==> config.mk <==
export PLATFORM = asap7
export DESIGN_NAME = z_writeback
export DESIGN_NICKNAME = d
export VERILOG_FILES = /design/src/rtl/z_writeback.sv
export SDC_FILE = /design/constraint.sdc
export NUM_CORES = 1
export LEC_CHECK = 0
export BUFFER_PORTS_ARGS = -buffer_cell BUFx2_ASAP7_75t_R
export CORE_MARGIN = 1.2
export CORE_UTILIZATION = 46
export CORNER = TC
export CTS_CLUSTER_SIZE = 40
export DETAILED_ROUTE_END_ITERATION = 8
export GPL_TIMING_DRIVEN = 0
export PLACE_DENSITY = 0.8
export SYNTH_ARGS = -nofsm -noshare
export SYNTH_HDL_FRONTEND = slang
export SYNTH_SLANG_ARGS = --single-unit
==> constraint.sdc <==
# times in ps, capacitances in fF
create_clock -name clock -period 350 [get_ports clock]
set_input_delay 17.5 -clock clock [delete_from_list [all_inputs] [get_ports clock]]
set_output_delay 17.5 -clock clock [all_outputs]
set_load 2 [all_outputs]
==> src/rtl/z_writeback.sv <==
// Z result register with a sequenced, back-pressurable write-back onto the 32-bit bus.
// Optional result flags are enabled by defining ZWB_FLAGS_EN.
module z_writeback #(
  parameter int          WIDTH  = 32,
  parameter logic [4:0]  OP_MUL = 5'b01111,
  parameter logic [4:0]  OP_DIV = 5'b10000
) (
  input  logic                 clock,
  input  logic                 clear,
  input  logic [2*WIDTH-1:0]   ZMuxIn,
  input  logic [4:0]           ALUControl,
  input  logic                 Zin,
  input  logic                 wb_ready,
  output logic [WIDTH-1:0]     bus_data,
  output logic                 bus_valid,
  output logic                 gen_wr,
  output logic                 LOin,
  output logic                 HIin,
  output logic [WIDTH-1:0]     ZLow,
  output logic [WIDTH-1:0]     ZHigh,
  output logic                 busy,
  output logic                 overrun,
  output logic [1:0]           z_flags
);

  typedef enum logic [1:0] {IDLE, WB_LO, WB_HI} state_t;

  state_t             state, next_state;
  logic [2*WIDTH-1:0] z;
  logic [4:0]         op;
  logic               two_word;
  logic               final_xfer;
  logic               capture;

  assign two_word = (op == OP_MUL) || (op == OP_DIV);
  assign busy     = (state != IDLE);
  assign ZLow     = z[WIDTH-1:0];
  assign ZHigh    = z[2*WIDTH-1:WIDTH];
  // A new result is only taken when idle or when the last beat of the current one leaves.
  assign capture  = Zin && ((state == IDLE) || final_xfer);

  always_comb begin
    next_state = state;
    bus_valid  = 1'b0;
    bus_data   = '0;
    gen_wr     = 1'b0;
    LOin       = 1'b0;
    HIin       = 1'b0;
    final_xfer = 1'b0;
    case (state)
      IDLE: begin
        if (Zin) next_state = WB_LO;
      end
      WB_LO: begin
        bus_valid = 1'b1;
        bus_data  = z[WIDTH-1:0];
        if (two_word) LOin = 1'b1;
        else          gen_wr = 1'b1;
        if (wb_ready) begin
          if (two_word) begin
            next_state = WB_HI;
          end else begin
            final_xfer = 1'b1;
            next_state = Zin ? WB_LO : IDLE;
          end
        end
      end
      WB_HI: begin
        bus_valid = 1'b1;
        bus_data  = z[2*WIDTH-1:WIDTH];
        HIin      = 1'b1;
        if (wb_ready) begin
          final_xfer = 1'b1;
          next_state = Zin ? WB_LO : IDLE;
        end
      end
      default: next_state = IDLE;
    endcase
  end

  always_ff @(posedge clock or negedge clear) begin
    if (!clear) begin
      state   <= IDLE;
      z       <= '0;
      op      <= '0;
      overrun <= 1'b0;
    end else begin
      state <= next_state;
      if (capture) begin
        z  <= ZMuxIn;
        op <= ALUControl;
      end
      if (Zin && busy && !final_xfer) overrun <= 1'b1;
    end
  end

`ifdef ZWB_FLAGS_EN
  logic [1:0] flags;
  logic       in_two_word;

  assign in_two_word = (ALUControl == OP_MUL) || (ALUControl == OP_DIV);
  assign z_flags     = flags;

  // Two-word results take sign and zero over the full 64 bits; others over the low word.
  always_ff @(posedge clock or negedge clear) begin
    if (!clear) begin
      flags <= 2'b00;
    end else if (capture) begin
      if (in_two_word)
        flags <= {ZMuxIn[2*WIDTH-1], (ZMuxIn == '0)};
      else
        flags <= {ZMuxIn[WIDTH-1], (ZMuxIn[WIDTH-1:0] == '0)};
    end
  end
`else
  assign z_flags = 2'b00;
`endif

endmodule

Yosys cells after proc, flatten, opt, wreduce, memory -nomap -nowiden
Index checks and enable logic that the tools add are counted.
{ "word_totals": {"wordCells": 37, "out_inout_bits": 104, "inputBits": 73, "regBits": 72} }
{ "op_classes": {"eq_ne": 7, "n_mux": 16, "n_reduce_logical": 10} }
{ "ops": {"columns": ["cell", "count"], "rows": [
  ["$pmux 32 s2", 1],
  ["$mux 1", 9],
  ["$mux 2", 4],
  ["$ne 2x2->1 const B", 3],
  ["$pmux 2 s3", 1],
  ["$eq 5x4->1 const B", 1],
  ["$eq 5x5->1 const B", 1],
  ["$logic_and 1x1->1", 3],
  ["$reduce_and 3->1", 1],
  ["$eq 2x1->1 const B", 1],
  ["$eq 2x2->1 const B", 1],
  ["$logic_not 2->1", 1],
  ["$logic_or 1x1->1", 2],
  ["$pmux 1 s2", 1],
  ["$reduce_bool 2->1", 1],
  ["$reduce_or 2->1", 1],
  ["$logic_not 1->1", 1]
]} }

Longest topological paths before layout
Gate-level depths: netlist of the first run.
{ "logic_depth": {"depth_word": 7, "ltp_mapped": 8, "depth_no_buf": 4} }

Worst setup path after synthesis of the first run
No wires, ideal clock.
{ "synth_path": {"kind": "register to register", "start": "register state[0]", "end": "register z[29]", "setup_ps": 21.2, "arrival_time_ps": 221.5, "setup_slack_ps": 107.3, "t_required_ps": 328.8, "n_path_buf": 3, "stages_incl_launch_ff": 8, "period_less_slack_ps": 242.7, "cell_sequence": "DFFASRHQNx1 > AND2x4 > OA21x2 > BUFx6f > BUFx12f > BUFx12f > NOR2x1 > AO221x1"} }
{ "synth_between": {"elab_chain_len": 4} }
{ "synth_rtl": {"columns": ["item", "line_no", "rtl"], "rows": [
  ["from (decl)", "28", "state_t state, next_state;"],
  ["from (signal assigned)", "88", "state <= next_state;"],
  ["$eq 2x2->1 or $eq 2x1->1 (tied branches)", "50", "case (state)"],
  ["$pmux 1 s2", "50", null],
  ["$logic_or 1x1->1 *", "40", "assign capture = Zin && ((state == IDLE) || final_xfer);"],
  ["$logic_and 1x1->1 *", "40", null],
  ["to (signal assigned)", "90", "z <= ZMuxIn;"],
  ["to (decl)", "29", "logic [2*WIDTH-1:0] z;"]
]} }
Mark *: on every way between the ends. The rest lies on a longest branch, timed or not.
A chain may end at the register's enable or synchronous reset.

Worst setup path in the final report of the first run
{ "layout_path": {"start": "register op[2]", "end": "output gen_wr"} }
{ "layout_between": {"elab_chain_len": 4} }
{ "layout_rtl": {"columns": ["item", "line_no", "rtl"], "rows": [
  ["from (decl)", "30", "logic [4:0] op;"],
  ["from (signal assigned)", "91", "op <= ALUControl;"],
  ["$eq 5x4->1 or $eq 5x5->1 (tied branches)", "35", "assign two_word = (op == OP_MUL) || (op == OP_DIV);"],
  ["$logic_or 1x1->1 *", "35", null],
  ["$mux 1 *", "57", "if (two_word) LOin = 1'b1;"],
  ["$mux 1 *", "50", null],
  ["to (decl)", "16", "output logic gen_wr,"]
]} }
Marked as above.

==> flow_summary.json, run 1 <==
{
  "outcome": "completed",
  "first_pass_iters": 4,
  "grt_pass1_vias": 6921,
  "fp.dieH_um": 15.6,
  "tns_ps": 0,
  "synth.most_common_cell": "AND2x2",
  "post-route-period-util_pct": 94.9,
  "start_kind": "flip-flop",
  "clk_latency_ps": 63,
  "power_frac_comb_pct": 51.5,
  "hpwl_um": 1640,
  "grt_overflow": 0,
  "viasPerCell": 7.24,
  "fillers": 951,
  "synth_top_cells_by_area": "DFFASRHQNx1, AND2x2, AO221x1",
  "peakVddDrop_mv": 2.78,
  "p_int_w": 0.000803,
  "hold_class": "primary input to flip-flop",
  "power_frac_seq_pct": 35.0,
  "rows": 48,
  "cp-endpoint": "gen_wr",
  "synth_common_cells": "AND2x2, INVx1, DFFASRHQNx1",
  "arrival_ps": 315,
  "worstMarginPinSlew_ps": 102,
  "drt_wl_total_um": 2270,
  "cellPowerDensity_nw_per_um2": 12700,
  "grt_use_total_pct": 11.1,
  "path_max_fanout": 10,
  "die_area_um2": 243,
  "synth_cell_types": 25,
  "cts_tree": "built",
  "cts_buffers": 9,
  "startpoint": "op[2]$_DFFE_PN0P_",
  "yosysTopAreaCell": "DFFASRHQNx1",
  "avgSynthCellArea_um2": 0.129,
  "portBuffers": 173,
  "syn_area_um2": 80.1,
  "drv_slew": 0,
  "relSlewSlack_pct": 68.3,
  "final_area_um2": 107,
  "hold_ws_ps": 13.3,
  "ys_seq_area_share_pct": 34.1,
  "p_sw_w": 0.000551,
  "clkTransAtPathRegs_ps": 23,
  "root_buffer": "BUFx4",
  "critPathCaptureType": "output port",
  "rsz0062_at_grt": "no",
  "grt_first_pass_wirelength_um": 3500,
  "utilization_pct": 62.7,
  "synth_warnings": 1,
  "wire_per_inst_um": 2.16,
  "fin_skew_ps": 3.37,
  "power_w": 0.00135,
  "cts_sinks": 72,
  "pin_count": 177,
  "drc": 0,
  "die_width_um": 15.6,
  "syn_inst": 619,
  "drive_above_1_share_pct": 50.3,
  "hold_viol_final": 0,
  "syn_to_final_growth_pct": 33.3,
  "grt_max_degree": 31,
  "synth_seq_cells": 72,
  "routabilityCongestion": 0.560,
  "leakage_nw": 77.9,
  "p_clk_share_pct": 13.4,
  "layout.nets": 1025,
  "postRouteAntennaNets": 0,
  "path_class": "flip-flop to output port",
  "max_freq_mhz": 3010,
  "r2r_cells": 8,
  "antenna-diode-count": 0,
  "start_util_pct": 47.1,
  "synth_top_area_share_pct": 34.1,
  "sw_frac_of_total_pct": 40.7,
  "r2r_start": "state[0]$_DFFE_PN0P_",
  "drtIter0Drc": 237,
  "async_flop_share_pct": 100,
  "cap_violations": 0,
  "cts.path.max_buffers": 2,
  "synthFlopType": "DFFASRHQNx1",
  "place_area_um2": 99.2,
  "worst-r2r-setup-slack_ps": 79,
  "htreeDepth": 3,
  "vias": 7625,
  "setup_viol": 0,
  "period_needed_ps": 332,
  "worstPathRequired_ps": 333,
  "timing.rr.end": "z[30]$_DFFE_PN0P_",
  "coreArea_um2": 170
}
-- power groups by stage --
| stage | combinational, W | clock, W | sequential [W] |
|---|---|---|---|
| after detailed placement | 0.000678 | 0 | 0.000480 |
| final | 0.000698 | 0.000182 | 0.000474 |
| after floorplan | 0.000463 | 0 | 0.000462 |
| after CTS | 0.000694 | 0.000182 | 0.000475 |
| after global routing | 0.000734 | 0.000190 | 0.000481 |
| after global placement | 0.000671 | 0 | 0.000481 |
-- cell type report --
cell class | instances | area, um^2 | share of cell area [%]
Tap cell | 96 | 2.80 | 2.62
Tie cell | 74 | 3.24 | 3.03
Timing Repair Buffer | 250 | 18.7 | 17.5
Sequential cell | 72 | 27.3 | 25.6
Clock buffer | 15 | 1.82 | 1.71
Clock inverter | 1 | 0.0729 | 0.0683
Multi-Input combinational cell | 403 | 43.7 | 40.9
Inverter | 73 | 3.19 | 2.99
Buffer | 69 | 5.90 | 5.53
-- registers in the layout, indices dropped and copies added (netlist names) --
name / count
op: 5
state: 2
overrun: 1
z: 64
-- placed cells by master (no fill, tap or decap) --
master and n:
AO32x1 69, OR5x1 2, INVx3 1, AND3x1 1, NAND2x1 5, AO221x1 69
OA31x2 1, DFFASRHQNx1 72, BUFx3 11, INVx1 73, OR3x2 1, BUFx8 2
AND2x2 139, NOR2x1 70, AND2x4 3, AND5x1 2, OAI22x1 32, AO21x1 4
OR2x2 1, TIEHIx1 72, OA21x2 1, AOI21x1 1, BUFx2 301, BUFx10 2
OAI21x1 2, BUFx12f 3, BUFx4 9, BUFx6f 5, BUFx16f 1, TIELOx1 2
-- how the worst min path moves through the flow --
| stage | cells after the start | slack, ps | end | start |
|---|---|---|---|---|
| 6_report | 4 | 13 | z[23]$_DFFE_PN0P_ | ZMuxIn[23] |
| 5_1_grt | 4 | 9 | op[0]$_DFFE_PN0P_ | ALUControl[0] |
| 4_1_cts | 4 | 1 | z[32]$_DFFE_PN0P_ | clear |
| 3_5_place_dp | 1 | 39 | z[6]$_DFFE_PN0P_ | clear |
| 3_3_place_gp | 3 | 67 | z[27]$_DFFE_PN0P_ | ZMuxIn[27] |
| 2_1_floorplan | 0 | -4 | op[0]$_DFFE_PN0P_ | clear |
-- repair_timing --
action                                 in CTS  in global routing
setup endpoints to repair                  29                 31
setup buffers                               0                  2
pin swaps                                   0                  1
endpoints found under the hold margin      90                  1
resized for setup                           3                  2
hold buffers                               72                  1
-- stage by stage --
step / worst slack, ps / cells
2_1_floorplan: 107 / 691
3_3_place_gp: 64.3 / 960
3_5_place_dp: 63.0 / 962
4_1_cts: 1.59 / 1050
5_1_grt: 5.03 / 1053
6_report: 17.9 / 1053
-- metal layers --
| layer | wire, um | global-route usage (%) |
|---|---|---|
| M3 | 1070 | 21.9 |
| M2 | 819 | 25.9 |
| M6 | 0 | 0 |
| M5 | 106 | 3.91 |
| M4 | 280 | 2.84 |
| M7 | 0 | 0 |
-- logic make-up (layout without fill, tap and decap cells) --
| kind of cell | after synthesis | count (layout) | synth area share, % |
|---|---|---|---|
| flops | 72 | 72 | 34.1 |
| simple gates | 224 | 224 | 24.8 |
| other cells | 2 | 74 | 0.109 |
| compound gates | 179 | 179 | 29.7 |
| buf+inv | 142 | 408 | 11.3 |
-- worst max-delay path, cell delays in order (launching register included) --
cell and delay [ps]:
DFFASRHQNx1 72, INVx1 16, OR5x1 59, AND2x4 32
BUFx3 27, AND3x1 22, BUFx2 22
No activity file was read; power rests on OpenSTA's default activity.
==> run 2, diff against run 1 <==
--- a/config.mk
+++ b/config.mk
@@ -6,13 +6,15 @@
 export NUM_CORES = 1
 export LEC_CHECK = 0
 export BUFFER_PORTS_ARGS = -buffer_cell BUFx2_ASAP7_75t_R
+export CELL_PAD_IN_SITES_DETAIL_PLACEMENT = 1
+export CELL_PAD_IN_SITES_GLOBAL_PLACEMENT = 1
 export CORE_MARGIN = 1.2
-export CORE_UTILIZATION = 46
+export CORE_UTILIZATION = 45
 export CORNER = TC
 export CTS_CLUSTER_SIZE = 40
 export DETAILED_ROUTE_END_ITERATION = 8
 export GPL_TIMING_DRIVEN = 0
-export PLACE_DENSITY = 0.8
+export PLACE_DENSITY = 0.95
 export SYNTH_ARGS = -nofsm -noshare
 export SYNTH_HDL_FRONTEND = slang
 export SYNTH_SLANG_ARGS = --single-unit
==> run 2 against run 1 <==
Effect of this change:
- register-to-register slack about the same
- global-route usage increased by 1.8 points
- clock power decreased by 13%
- critical path depth unchanged
- sequential power increased by 1%
- die area increased by 1.9%
- cell area decreased by 0.30%
- cell count decreased by 0.19%
- sequential cell count unchanged
==> flow_summary.json, run 2 (synthesized netlist as in run 1, its figures left out) <==
{
  "fp.dieH_um": 15.7,
  "routabilityCongestion": 0.575,
  "hold_class": "primary input to asynchronous set/reset pin",
  "critPathMaxStageDelay_ps": 70,
  "timing.rr.end": "z[34]$_DFFE_PN0P_",
  "fin_skew_ps": 3.92,
  "start_kind": "flip-flop",
  "root_buffer": "BUFx4",
  "critical_path_buf_inv_count": 3,
  "largest_register": "z",
  "critPathCaptureType": "output port",
  "outcome": "completed",
  "grt_first_pass_wirelength_um": 4040,
  "crit_chain": "INVx1, OR5x1, AND2x4, BUFx2, AND3x1, BUFx2",
  "start_util_pct": 46.5,
  "postRouteAntennaNets": 0,
  "htreeDepth": 3,
  "place_area_um2": 99.3,
  "hold_viol_final": 0,
  "worstPathRequired_ps": 333,
  "period_needed_ps": 345,
  "post-route-period-util_pct": 98.5,
  "reg_top3": "z x64, op x5, state x2",
  "worstMarginPinSlew_ps": 93.0,
  "arrival_ps": 327,
  "cp.depth": 6,
  "peakVddDrop_mv": 2.81,
  "utilization_pct": 61.8,
  "leakage_nw": 77.4,
  "cap_violations": 0,
  "first_pass_iters": 4,
  "setup_viol": 0,
  "hpwl_um": 1820,
  "drc": 0,
  "drt_wl_total_um": 2710,
  "rsz0062_at_grt": "yes",
  "largest_reg_flops": 64,
  "cts_sinks": 72,
  "r2r_start": "op[1]$_DFFE_PN0P_",
  "drtIter0Drc": 194,
  "wire_per_inst_um": 2.58,
  "relSlewSlack_pct": 70.9,
  "pin_count": 177,
  "path_max_fanout": 10,
  "grt_overflow": 0,
  "hold_ws_ps": 5.55,
  "viasPerCell": 7.59,
  "tns_ps": 0,
  "cts_tree": "built",
  "cp_slowest_cell": "DFFASRHQNx1",
  "cp_top_family": "simple AND/OR/NAND/NOR gates",
  "rows": 48,
  "path_common_cell": "BUFx2",
  "drive_above_1_share_pct": 50.2,
  "cellPowerDensity_nw_per_um2": 12800,
  "grt_max_degree": 31,
  "final_area_um2": 106,
  "coreArea_um2": 172,
  "antenna-diode-count": 0,
  "drv_slew": 0,
  "vias": 7981,
  "r2r_cells": 6,
  "grt_use_total_pct": 13.0,
  "portBuffers": 173,
  "worst-r2r-setup-slack_ps": 78,
  "die_area_um2": 248,
  "final_common_cell": "BUFx2",
  "max_freq_mhz": 2900,
  "grt_pass1_vias": 7367,
  "syn_to_final_growth_pct": 32.9,
  "cts.path.max_buffers": 2,
  "clk_latency_ps": 64,
  "die_width_um": 15.7,
  "layout_common_cells": "BUFx2, AND2x2, INVx1, DFFASRHQNx1, TIEHIx1",
  "layout.nets": 1025,
  "cts_buffers": 9,
  "clkTransAtPathRegs_ps": 23,
  "path_class": "flip-flop to output port"
}
[run 2: worst max-delay path by stage]
stage	start	to	slack [ps]
final	op[3]$_DFFE_PN0P_	gen_wr	5
after global routing	op[3]$_DFFE_PN0P_	gen_wr	-5
after CTS	op[3]$_DFFE_PN0P_	gen_wr	1
after detailed placement	state[0]$_DFFE_PN0P_	bus_data[20]	62
after global placement	state[0]$_DFFE_PN0P_	bus_data[20]	61
after floorplan	state[0]$_DFFE_PN0P_	z[29]$_DFFE_PN0P_	107
[run 2: what timing repair did]
action                     in CTS  in global routing
setup endpoints to repair      30                 31
pin swaps                       0                  0
gates cloned                    0                  0
hold buffers                   72                  0
setup buffers                   2                  1
hold endpoints to repair       82                  0
gates resized for setup         3                  1
[run 2: routing by layer]
| layer | track usage, % | routed length (um) |
|---|---|---|
| M7 | 0 | 0 |
| M6 | 0 | 0 |
| M5 | 3.89 | 114 |
| M4 | 3.50 | 319 |
| M3 | 27.7 | 1360 |
| M2 | 27.7 | 912 |
[run 2: area by class of cell]
class | instances | area (um^2)
inverters | 73 | 3.19
fillers | 1397 | 65.8
repair buffers | 250 | 18.8
plain buffers | 69 | 5.89
flip-flops and latches | 72 | 27.3
tie cells | 74 | 3.24
well taps | 96 | 2.80
clock buffers | 14 | 1.52
multi-input cells | 403 | 43.7
[run 2: worst min-delay path: stages]
cell	delay [ps]
BUFx2	13
BUFx2	16
BUFx2	26
BUFx16f	27
[run 2: per-stage QoR]
step                      std cells  worst slack [ps]  total power (W)
after CTS                      1050              1.32          0.00134
after floorplan                 691               107         0.000926
after detailed placement        962              61.7          0.00117
after global routing           1051             -5.01          0.00140
final                          1051              5.13          0.00136
after global placement          960              60.7          0.00116
[run 2: report_power, final]
part,internal [W],leakage [nW],total (W),switching (W)
combinational,0.000351,62.9,0.000720,0.000368
sequential,0.000357,12.7,0.000479,0.000122
clock,0.0000760,1.82,0.000159,0.0000830
total,0.000784,77.4,0.00136,0.000573
==> run 3, diff against run 2 <==
==> constraint.sdc (replaced) <==
# times in ps, capacitances in fF
create_clock -name clock -period 350 [get_ports clock]
set_input_delay 70 -clock clock [delete_from_list [all_inputs] [get_ports clock]]
set_output_delay 70 -clock clock [all_outputs]
set_load 2 [all_outputs]
==> run 3 against run 2 <==
Effect of this change:
- non-clock buffer count fell by 69
- combinational power fell by 2%
- via count fell by 7.4%
- register-to-register slack got worse by 9.6 ps
- worst hold slack improved by 6.3 ps
- sequential share of layout area rose by 1.1 points
- power fell by 1.4%
- critical path depth fell by 1
- wire length fell by 11%
- cell area fell by 4.3%
- first-iteration DRC count rose by 30%
- largest cell class unchanged
==> flow_summary.json, run 3 (synthesized netlist as in run 1, its figures left out) <==
{
  "htreeDepth": 3,
  "pin_count": 177,
  "drive_above_1_share_pct": 46.4,
  "die_width_um": 15.7,
  "portBuffers": 173,
  "path_max_fanout": 10,
  "cp_slowest_cell": "DFFASRHQNx1",
  "max_freq_mhz": 2910,
  "root_buffer": "BUFx4",
  "worstMarginPinSlew_ps": 82.5,
  "grt_overflow": 0,
  "first_pass_iters": 4,
  "arrival_ps": 273,
  "grt_pass1_vias": 6844,
  "fin_skew_ps": 4.44,
  "period_needed_ps": 343,
  "wire_per_inst_um": 2.47,
  "grt_first_pass_wirelength_um": 3620,
  "cts_buffers": 9,
  "cellPowerDensity_nw_per_um2": 13100,
  "routabilityCongestion": 0.575,
  "r2r_start": "op[3]$_DFFE_PN0P_",
  "hpwl_um": 1820,
  "timing.rr.end": "z[48]$_DFFE_PN0P_",
  "wl_m4_um": 256,
  "utilization_pct": 59.2,
  "critPathCaptureType": "output port",
  "clk_latency_ps": 64,
  "r2r_cells": 5,
  "path_class": "flip-flop to output port",
  "leakage_nw": 74.1,
  "hold_class": "primary input to asynchronous set/reset pin",
  "outcome": "completed",
  "crit_chain": "INVx1, NAND2x2, BUFx3, OAI22x1, BUFx2",
  "start_util_pct": 46.5,
  "instances_no_fill": 982,
  "drc": 0,
  "rsz0062_at_grt": "yes",
  "cts.path.max_buffers": 2,
  "tns_ps": 0,
  "reg_top3": "z x64, op x5, state x2",
  "place_area_um2": 99.3,
  "m2_length_um": 871,
  "syn_to_final_growth_pct": 27.2,
  "coreArea_um2": 172,
  "hold_viol_final": 0,
  "largest_reg_flops": 64,
  "fillers": 1363,
  "drtIter0Drc": 252,
  "drt_wl_total_um": 2420,
  "peakVddDrop_mv": 2.58,
  "critPathMaxStageDelay_ps": 63,
  "die_area_um2": 248,
  "wl_m3_um": 1180,
  "cts_tree": "built",
  "antenna-diode-count": 0,
  "cap_violations": 0,
  "worstPathRequired_ps": 280,
  "final_common_cell": "BUFx2",
  "worst-r2r-setup-slack_ps": 69,
  "cts_sinks": 72,
  "final_area_um2": 102,
  "multi_input_area_um2": 43.8,
  "layout_common_cells": "BUFx2, AND2x2, INVx1, DFFASRHQNx1, TIEHIx1",
  "start_kind": "flip-flop",
  "grt_max_degree": 31,
  "drv_slew": 0,
  "layout.nets": 956,
  "grt_use_total_pct": 11.6,
  "post-route-period-util_pct": 98.1,
  "place_inst": 962,
  "rows": 48,
  "postRouteAntennaNets": 0,
  "relSlewSlack_pct": 74.2,
  "largest_register": "z",
  "viasPerCell": 7.52,
  "cts_hold_buf": 0,
  "fp.dieH_um": 15.7,
  "regArea_um2": 27.3,
  "vias": 7388,
  "setup_viol": 0,
  "clkTransAtPathRegs_ps": 21
}
[run 3: changes by cell type in the layout (fill, tap and decap cells not counted), sizes merged]
cell,previous run,this run
BUF,333,264
[run 3: power by group]
group          total [W]  leakage (nW)  internal, W  switching [W]
Combinational   0.000705          59.6     0.000349       0.000356
Clock           0.000158          1.82    0.0000760      0.0000821
Sequential      0.000475          12.7     0.000357       0.000118
Total            0.00134          74.1     0.000783       0.000555
[run 3: critical path, delay by kind of cell (launching register included)]
kind | cells | cell delay, ps
buf+inv | 3 | 96
simple gates | 1 | 30
flops | 1 | 63
compound gates | 1 | 20
[run 3: per-stage QoR]
stage / total power [W] / setup slack (ps) / hold slack [ps]
after global placement: 0.00116 / 8.23 / 70.0
final: 0.00134 / 6.75 / 11.8
after detailed placement: 0.00117 / 9.19 / 70.3
after floorplan: 0.000926 / 56.0 / 48.8
after global routing: 0.00139 / -4.02 / 8.67
after CTS: 0.00134 / 1.33 / 9.70
[run 3: what timing repair did]
item                                    CTS  global route
endpoints found under the setup margin   34            31
gates resized for setup                  15             4
setup buffers                             8             0
gates cloned                              0             0
pin swaps                                 1             1
[run 3: how the worst max path moves through the flow]
stage                         startpoint           end
CTS                 state[1]$_DFFE_PN0P_  bus_data[20]
global placement    state[0]$_DFFE_PN0P_  bus_data[20]
global route        state[1]$_DFFE_PN0P_  bus_data[26]
finish              state[0]$_DFFE_PN0P_  bus_data[28]
floorplan           state[0]$_DFFE_PN0P_  bus_data[10]
detailed placement  state[0]$_DFFE_PN0P_  bus_data[20]
[run 3: layer usage]
metal	vias to the layer above	GRT usage, %	part of all wire, %
M4	110	3.12	11
M2	4057	25.7	36
M5	0	4.17	4.9
M6	0	0	0
M3	551	23.5	48
M7	-	0	0
M1	2670	-	-
[run 3: cell type report]
type	instances	area share (%)
tie cells	74	3.18
multi-input cells	403	43.0
repair buffers	183	13.7
well taps	96	2.75
plain buffers	67	5.88
clock buffers	14	1.49
inverters	73	3.13
flip-flops and latches	72	26.8
